===== src/rtl/dp_feat_feeder_if.sv =====
// dp_feat_feeder_if: front-end coefficient input and DP_main-side replay output bundle
interface dp_feat_feeder_if #(parameter int DW = 32);
  logic signed [DW-1:0] coef_in;
  logic coef_dv_in;
  logic sof_in;
  logic vad_in;
  logic signed [DW-1:0] vec_out;
  logic dv_out;
  logic vad_out;
  logic busy;
  logic overflow;
  modport master (
    output coef_in, coef_dv_in, sof_in, vad_in,
    input vec_out, dv_out, vad_out, busy, overflow
  );
  modport slave (
    input coef_in, coef_dv_in, sof_in, vad_in,
    output vec_out, dv_out, vad_out, busy, overflow
  );
endinterface


===== src/rtl/dp_feat_feeder.sv =====
// dp_feat_feeder: ping-pong frame buffer replaying feature vectors as spaced dv pulses
module dp_feat_feeder #(
  parameter int DW = 32,
  parameter int NCOEF = 12,
  parameter int GAP = 1
) (
  input logic clk,
  input logic reset,
  dp_feat_feeder_if.slave bus
);
  localparam int IW = $clog2(NCOEF);
  localparam logic [IW-1:0] LAST = IW'(NCOEF - 1);
  localparam logic [3:0] GAP_M1 = 4'(GAP == 0 ? 0 : GAP - 1);
  typedef enum logic [1:0] {S_IDLE, S_EMIT, S_GAP, S_DONE} state_t;
  state_t state, nxt;
  logic [DW-1:0] mem [2][NCOEF];
  logic [1:0] full, vad_bank, set_vec, clr_vec;
  logic wr_bank, rd_bank, wr_ok, wr_last, rd_last, overflow_q, vad_q, dv, bsy;
  logic [IW-1:0] wr_idx, rd_idx, wr_i, nxt_idx;
  logic [3:0] gap_cnt;
  logic [DW-1:0] vec_q;
  always_comb begin
    wr_i = bus.sof_in ? '0 : wr_idx;
    wr_ok = bus.coef_dv_in && !full[wr_bank];
    wr_last = wr_i == LAST;
    rd_last = rd_idx == LAST;
    nxt_idx = state == S_IDLE ? '0 : rd_idx + 1'b1;
    set_vec = (wr_ok && wr_last) ? (wr_bank ? 2'b10 : 2'b01) : 2'b00;
    clr_vec = state == S_DONE ? (rd_bank ? 2'b10 : 2'b01) : 2'b00;
  end
  always_ff @(posedge clk)
    if (wr_ok) mem[wr_bank][wr_i] <= bus.coef_in;
  // A full bank rejects writes until the reader's DONE edge has passed
  always_ff @(posedge clk or negedge reset)
    if (!reset) begin
      wr_bank <= 1'b0;
      wr_idx <= '0;
      vad_bank <= '0;
      full <= '0;
      overflow_q <= 1'b0;
    end else begin
      if (bus.coef_dv_in && full[wr_bank]) overflow_q <= 1'b1;
      if (wr_ok) begin
        wr_bank <= wr_bank ^ wr_last;
        wr_idx <= wr_last ? '0 : wr_i + 1'b1;
        if (wr_last) vad_bank[wr_bank] <= bus.vad_in;
      end
      full <= (full | set_vec) & ~clr_vec;
    end
  always_ff @(posedge clk or negedge reset)
    if (!reset) state <= S_IDLE;
    else state <= nxt;
  always_comb begin
    nxt = state;
    unique case (state)
      S_IDLE: nxt = full[rd_bank] ? S_EMIT : S_IDLE;
      S_EMIT: nxt = GAP > 0 ? S_GAP : rd_last ? S_DONE : S_EMIT;
      S_GAP: nxt = gap_cnt != GAP_M1 ? S_GAP : rd_last ? S_DONE : S_EMIT;
      default: nxt = S_IDLE;
    endcase
  end
  always_comb begin
    dv = state == S_EMIT;
    bsy = state != S_IDLE;
  end
  // rd_idx tracks the coefficient currently presented on vec_out
  always_ff @(posedge clk or negedge reset)
    if (!reset) begin
      rd_bank <= 1'b0;
      rd_idx <= '0;
      gap_cnt <= '0;
      vec_q <= '0;
      vad_q <= 1'b0;
    end else begin
      gap_cnt <= state == S_GAP ? gap_cnt + 1'b1 : '0;
      if (nxt == S_EMIT) begin
        rd_idx <= nxt_idx;
        vec_q <= mem[rd_bank][nxt_idx];
      end
      if (state == S_IDLE && nxt == S_EMIT) vad_q <= vad_bank[rd_bank];
      if (state == S_DONE) begin
        rd_bank <= ~rd_bank;
        rd_idx <= '0;
      end
    end
  assign bus.vec_out = vec_q;
  assign bus.dv_out = dv;
  assign bus.vad_out = vad_q;
  assign bus.busy = bsy;
  assign bus.overflow = overflow_q;
endmodule


===== src/flat_wrapper.sv =====
// flat-port wrapper written by rule: the top's interface ports become plain ports
module dp_feat_feeder_flat 
#(
  parameter int DW = 32,
  parameter int NCOEF = 12,
  parameter int GAP = 1
)
  (clk, reset, bus_coef_in, bus_coef_dv_in, bus_sof_in, bus_vad_in, bus_vec_out, bus_dv_out, bus_vad_out, bus_busy, bus_overflow);
  dp_feat_feeder_if #(.DW(DW)) bus_i ();
  input logic clk;
  input logic reset;
  input wire logic [$bits(bus_i.coef_in)-1:0] bus_coef_in;
  input wire logic [$bits(bus_i.coef_dv_in)-1:0] bus_coef_dv_in;
  input wire logic [$bits(bus_i.sof_in)-1:0] bus_sof_in;
  input wire logic [$bits(bus_i.vad_in)-1:0] bus_vad_in;
  output wire logic [$bits(bus_i.vec_out)-1:0] bus_vec_out;
  output wire logic [$bits(bus_i.dv_out)-1:0] bus_dv_out;
  output wire logic [$bits(bus_i.vad_out)-1:0] bus_vad_out;
  output wire logic [$bits(bus_i.busy)-1:0] bus_busy;
  output wire logic [$bits(bus_i.overflow)-1:0] bus_overflow;
  assign bus_i.coef_in = bus_coef_in;
  assign bus_i.coef_dv_in = bus_coef_dv_in;
  assign bus_i.sof_in = bus_sof_in;
  assign bus_i.vad_in = bus_vad_in;
  assign bus_vec_out = bus_i.vec_out;
  assign bus_dv_out = bus_i.dv_out;
  assign bus_vad_out = bus_i.vad_out;
  assign bus_busy = bus_i.busy;
  assign bus_overflow = bus_i.overflow;
  dp_feat_feeder #(.DW(DW), .NCOEF(NCOEF), .GAP(GAP)) u_core (.clk(clk), .reset(reset), .bus(bus_i));
endmodule

===== config.mk =====
export PLATFORM = ihp-sg13g2
export DESIGN_NAME = dp_feat_feeder_flat
export DESIGN_NICKNAME = d
export VERILOG_FILES = /design/src/rtl/dp_feat_feeder_if.sv /design/src/rtl/dp_feat_feeder.sv /design/src/flat_wrapper.sv
export SDC_FILE = /design/constraint.sdc
export NUM_CORES = 1
export LEC_CHECK = 0
export BUFFER_PORTS_ARGS = -buffer_cell sg13g2_buf_4
export CAP_MARGIN = 20
export CORE_MARGIN = 22
export CORE_UTILIZATION = 30
export DETAILED_ROUTE_END_ITERATION = 10
export PLACE_DENSITY = 0.55
export SETUP_SLACK_MARGIN = 0.5
export SLEW_MARGIN = 0
export SYNTH_ARGS = -nofsm -noshare
export SYNTH_HDL_FRONTEND = slang
export SYNTH_SLANG_ARGS = --single-unit

===== constraint.sdc =====
create_clock -name clk -period 1.8 [get_ports clk]
set_input_delay 0.09 -clock clk [delete_from_list [all_inputs] [get_ports clk]]
set_output_delay 0.09 -clock clk [all_outputs]
set_load 0.02 [all_outputs]

==> metrics.md <==
| Metric | Value |
|---|---|
| Pwr Density | 787 nW/um^2 |
| Run status | finished, violations left |
| Distinct cell type count after synthesis | 39 |
| Mapped Area | 70,500 um^2 |
| Clock share of power | 0.228 |
| Die Width | 529 um |
| Yosys warns | 1 |
| Post-synth top flop | dfrbpq_1 |
| Synth-to-Final Area Change | 26.7% |
| Top cell by count, worst path | buf_1 |
| Tightest Pin Transition | 0.345 ns |
| CTS tree | done |
| Post-Route Setup TNS | 0 ns |
| RSZ-0062 raised after global routing | yes |
| Origin of the critical flop-to-flop path | u_core.gap_cnt[0]$_DFF_PN0_ |
| VDD IR max | 0.0132 V |
| Setup Skew | 0.0121 ns |
| Clock latency on the worst-skew pair | 0.36 ns |
| Gr usage total | 0.0696 |
| Iter 0 DRT Violations | 975 |
| Metal3 wire length | 73,900 um |
| Metal4 Wirelength | 1880 um |
| Crit path required time | 2.05 ns |
| Hpwl dp | 111,000 um |
| Finished Layout Cells | 4,006 |
| Row count | 128 |
| Seq cells post-synth | 822 |
| Total wire length | 153,000 um |
| Clk sink count | 822 |
| Vias in the first global route | 26,000 |
| WL Metal2 | 77,100 um |
| Hold path cells | 6 |
| Share of the synthesized area in the top cell type | 0.571 |
| Initial antenna violation count | 0 |
| Placed Cells | 3,673 |
| Worst path buffer plus inverter count | 12 |
| Drt pass-1 iters | 5 |
| Register share of total power | 0.500 |
| Final Hold Fails | 0 |
| DR vias/cell | 5.99 |
| Sw Pwr | 15.2 mW |
| Endpoint, Worst Hold | u_core.vad_bank[1]$_DFFE_PN0P_ |
| Most frequent cell after synthesis | mux2_1 |
| Cts bufs inserted | 120 |
| Relative slew slack | 0.862 |
| Grt total ovfl | 0 |
| Worst setup SP type | flip-flop |
| Most instantiated cells after synthesis | 870 x mux2_1, 822 x dfrbpq_1, 149 x o21ai_1, 136 x mux4_1, 135 x buf_1 |
| Crit-path cells | nor4_2 -> buf_1 -> buf_2 -> buf_1 -> buf_1 -> buf_1 -> buf_1 -> buf_1 -> buf_1 -> buf_1 -> buf_1 -> buf_1 -> buf_2 -> a21oi_2 -> or2_1 |
| DIE AREA | 280,000 um^2 |
| Reg-to-reg endpoint | u_core.state[1]$_DFF_PN0_ |
| CP max-delay cell | dfrbpq_2 |
| Initial Util | 0.301 |
| Min-Delay Startpoint | bus_sof_in |
| Taps Inserted | 0 |
| Synth Instances | 2,707 |
| CP top delay family | buffers and inverters |
| Wire per inst | 38.2 um |
| Final ANT Viol Nets | 0 |
| Critical path capture point type | flip-flop |
| Area contributors post-synth | dfrbpq_1 57%, mux2_1 22%, mux4_1 7.3% |
| # fillers | 13,900 |
| # setup viols final | 0 |
| Pin count of the biggest net entering global routing | 17 |
| Tcrit/Tclk final | 0.843 |
| Die Y | 529 um |
| N_diodes | 0 |
| Number of port buffers | 72 |
| Final RePlAce weighted congestion | 0.484 |
| Crit path kind | reg2reg |
| Clock Path Buffers | 3 |
| Seq/Total Area, Yosys | 0.571 |
| I/O pin total | 73 |
| Share of cells above drive strength 1 | 0.156 |
| Residual DRC | 0 |
| Failing checks | fanout limit |
| First-pass GRT wire length | 218,000 um |
| Crit path time final | 1.52 ns |
| Pleak | 9790 nW |
| Hold Path Class | in2reg |
| Clock-pin slew on the worst setup and hold paths | 0.03 ns |
| Root Driver | buf_16 |
| Internal power | 55.1 mW |
| Post-layout util | 0.381 |
| Setup slack, reg-to-reg | 0.28 ns |
| Crit-path max cell delay | 0.20 ns |
| DR vias | 24,000 |
| # nets final | 4,035 |
| H-Tree Depth | 4 |
| Critical Path Fanout Max | 5 |
| Pins over their fanout limit | 1 |
| Worst Path Arrival | 1.76 ns |
| Slew Viols, Final | 0 |
| Yosys top cell by area | dfrbpq_1 |
| Maxcap violations | 0 |
| Core area | 234,000 um^2 |
| R2R depth | 15 |
| Switching part of the total | 0.216 |
| Fmax | 659 MHz |
| Combinational power share | 0.272 |
| Syn Area/Cell | 26.0 um^2 |
[layer usage]
metal,share of wire,vias up,global-route usage
Metal1,-,12500,-
Metal2,0.50,11300,0.157
Metal3,0.48,270,0.124
Metal4,0.012,2,0.000326
Metal5,0.000026,-,0
[area by class of cell]
class | count | area (um^2) | area share
sequential | 822 | 40300 | 0.451
multi-input combinational | 1551 | 26500 | 0.297
timing repair buffer | 721 | 11000 | 0.123
clock buffer | 129 | 5850 | 0.0655
tie | 768 | 5570 | 0.0624
inverter | 14 | 92.5 | 0.00104
clock inverter | 1 | 7.26 | 0.0000813
[power by group through the flow]
stage          clock [mW]  combinational (mW)  sequential [mW]
6_report             16.0                19.1             35.2
5_1_grt              16.8                20.5             35.7
4_1_cts              16.2                18.2             35.2
3_5_place_dp            0                16.1             35.4
3_3_place_gp            0                16.1             35.4
2_1_floorplan           0                12.1             34.6
[worst max-delay path by stage]
stage | startpoint | cells past startpoint | slack (ns) | to
2_1_floorplan | u_core.wr_bank$_DFFE_PN0P_ | 10 | 0.43 | u_core.mem[0][225]$_DFFE_PP_
3_3_place_gp | u_core.state[1]$_DFF_PN0_ | 9 | -0.04 | u_core.bus.vec_out[5]$_DFFE_PN0P_
3_5_place_dp | u_core.state[1]$_DFF_PN0_ | 9 | -0.03 | u_core.bus.vec_out[5]$_DFFE_PN0P_
4_1_cts | u_core.wr_bank$_DFFE_PN0P_ | 8 | 0.28 | u_core.mem[0][315]$_DFFE_PP_
5_1_grt | u_core.gap_cnt[0]$_DFF_PN0_ | 15 | 0.20 | u_core.state[1]$_DFF_PN0_
6_report | u_core.gap_cnt[0]$_DFF_PN0_ | 15 | 0.28 | u_core.state[1]$_DFF_PN0_
[tightest hold or removal path: cells and delay by family]
family | cells | cell delay, ns
buffers and inverters | 2 | 0.17
AND/OR/NAND/NOR | 3 | 0.15
multiplexers | 1 | 0.09
[registers in the layout, summed over array words and instances (netlist names)]
name,count
u_core.full,2
u_core.vad_bank,2
u_core.wr_idx,4
u_core.rd_idx,4
u_core.bus.vad_out,1
u_core.state,2
u_core.bus.vec_out,32
u_core.mem,768
u_core.rd_bank,1
u_core.gap_cnt,4
u_core.wr_bank,1
u_core.bus.overflow,1
[metrics by stage]
stage / power (mW) / hold WS [ns] / cell area, um^2 / setup slack [ns]
floorplan: 46.7 / 0.187 / 76700 / 0.425
global placement: 51.5 / 0.281 / 78000 / -0.0361
detailed placement: 51.5 / 0.282 / 78000 / -0.0287
CTS: 69.5 / 0.122 / 87300 / 0.278
global route: 72.9 / 0.142 / 89300 / 0.200
finish: 70.3 / 0.203 / 89300 / 0.283
[what timing repair did]
action,CTS,global route
endpoints found under the hold margin,245,0
resized for setup,269,176
hold buffers,36,0
setup buffers,90,77
pin swaps,61,66
setup endpoints to repair,772,795
[layout by cell type (no fill, tap or decap), drive strengths merged, types with 3 or more instances in the layout]
| cell type | instances |
|---|---|
| a21o | 3 |
| a21oi | 55 |
| a221oi | 41 |
| a22oi | 24 |
| and2 | 16 |
| buf | 814 |
| dfrbpq | 822 |
| dlygate4sd3 | 36 |
| inv | 15 |
| mux2 | 870 |
| mux4 | 136 |
| nand2 | 71 |
| nand2b | 34 |
| nand3 | 30 |
| nand3b | 24 |
| nor2 | 21 |
| nor2b | 10 |
| nor3 | 6 |
| nor4 | 7 |
| o21ai | 149 |
| or2 | 36 |
| or3 | 6 |
| tiehi | 768 |
| xnor2 | 4 |
| xor2 | 4 |
[cells by family (layout without fill, tap and decap cells)]
logic type | after synthesis | in the layout | share of synthesized area
simple gates | 265 | 265 | 0.0344
other cells | 1 | 768 | 0.000103
xor+xnor | 8 | 8 | 0.00165
buf+inv | 333 | 865 | 0.0565
mux | 1006 | 1006 | 0.297
flops | 822 | 822 | 0.571
compound gates | 272 | 272 | 0.0389
Note: power is estimated with default switching activity, not from simulation.
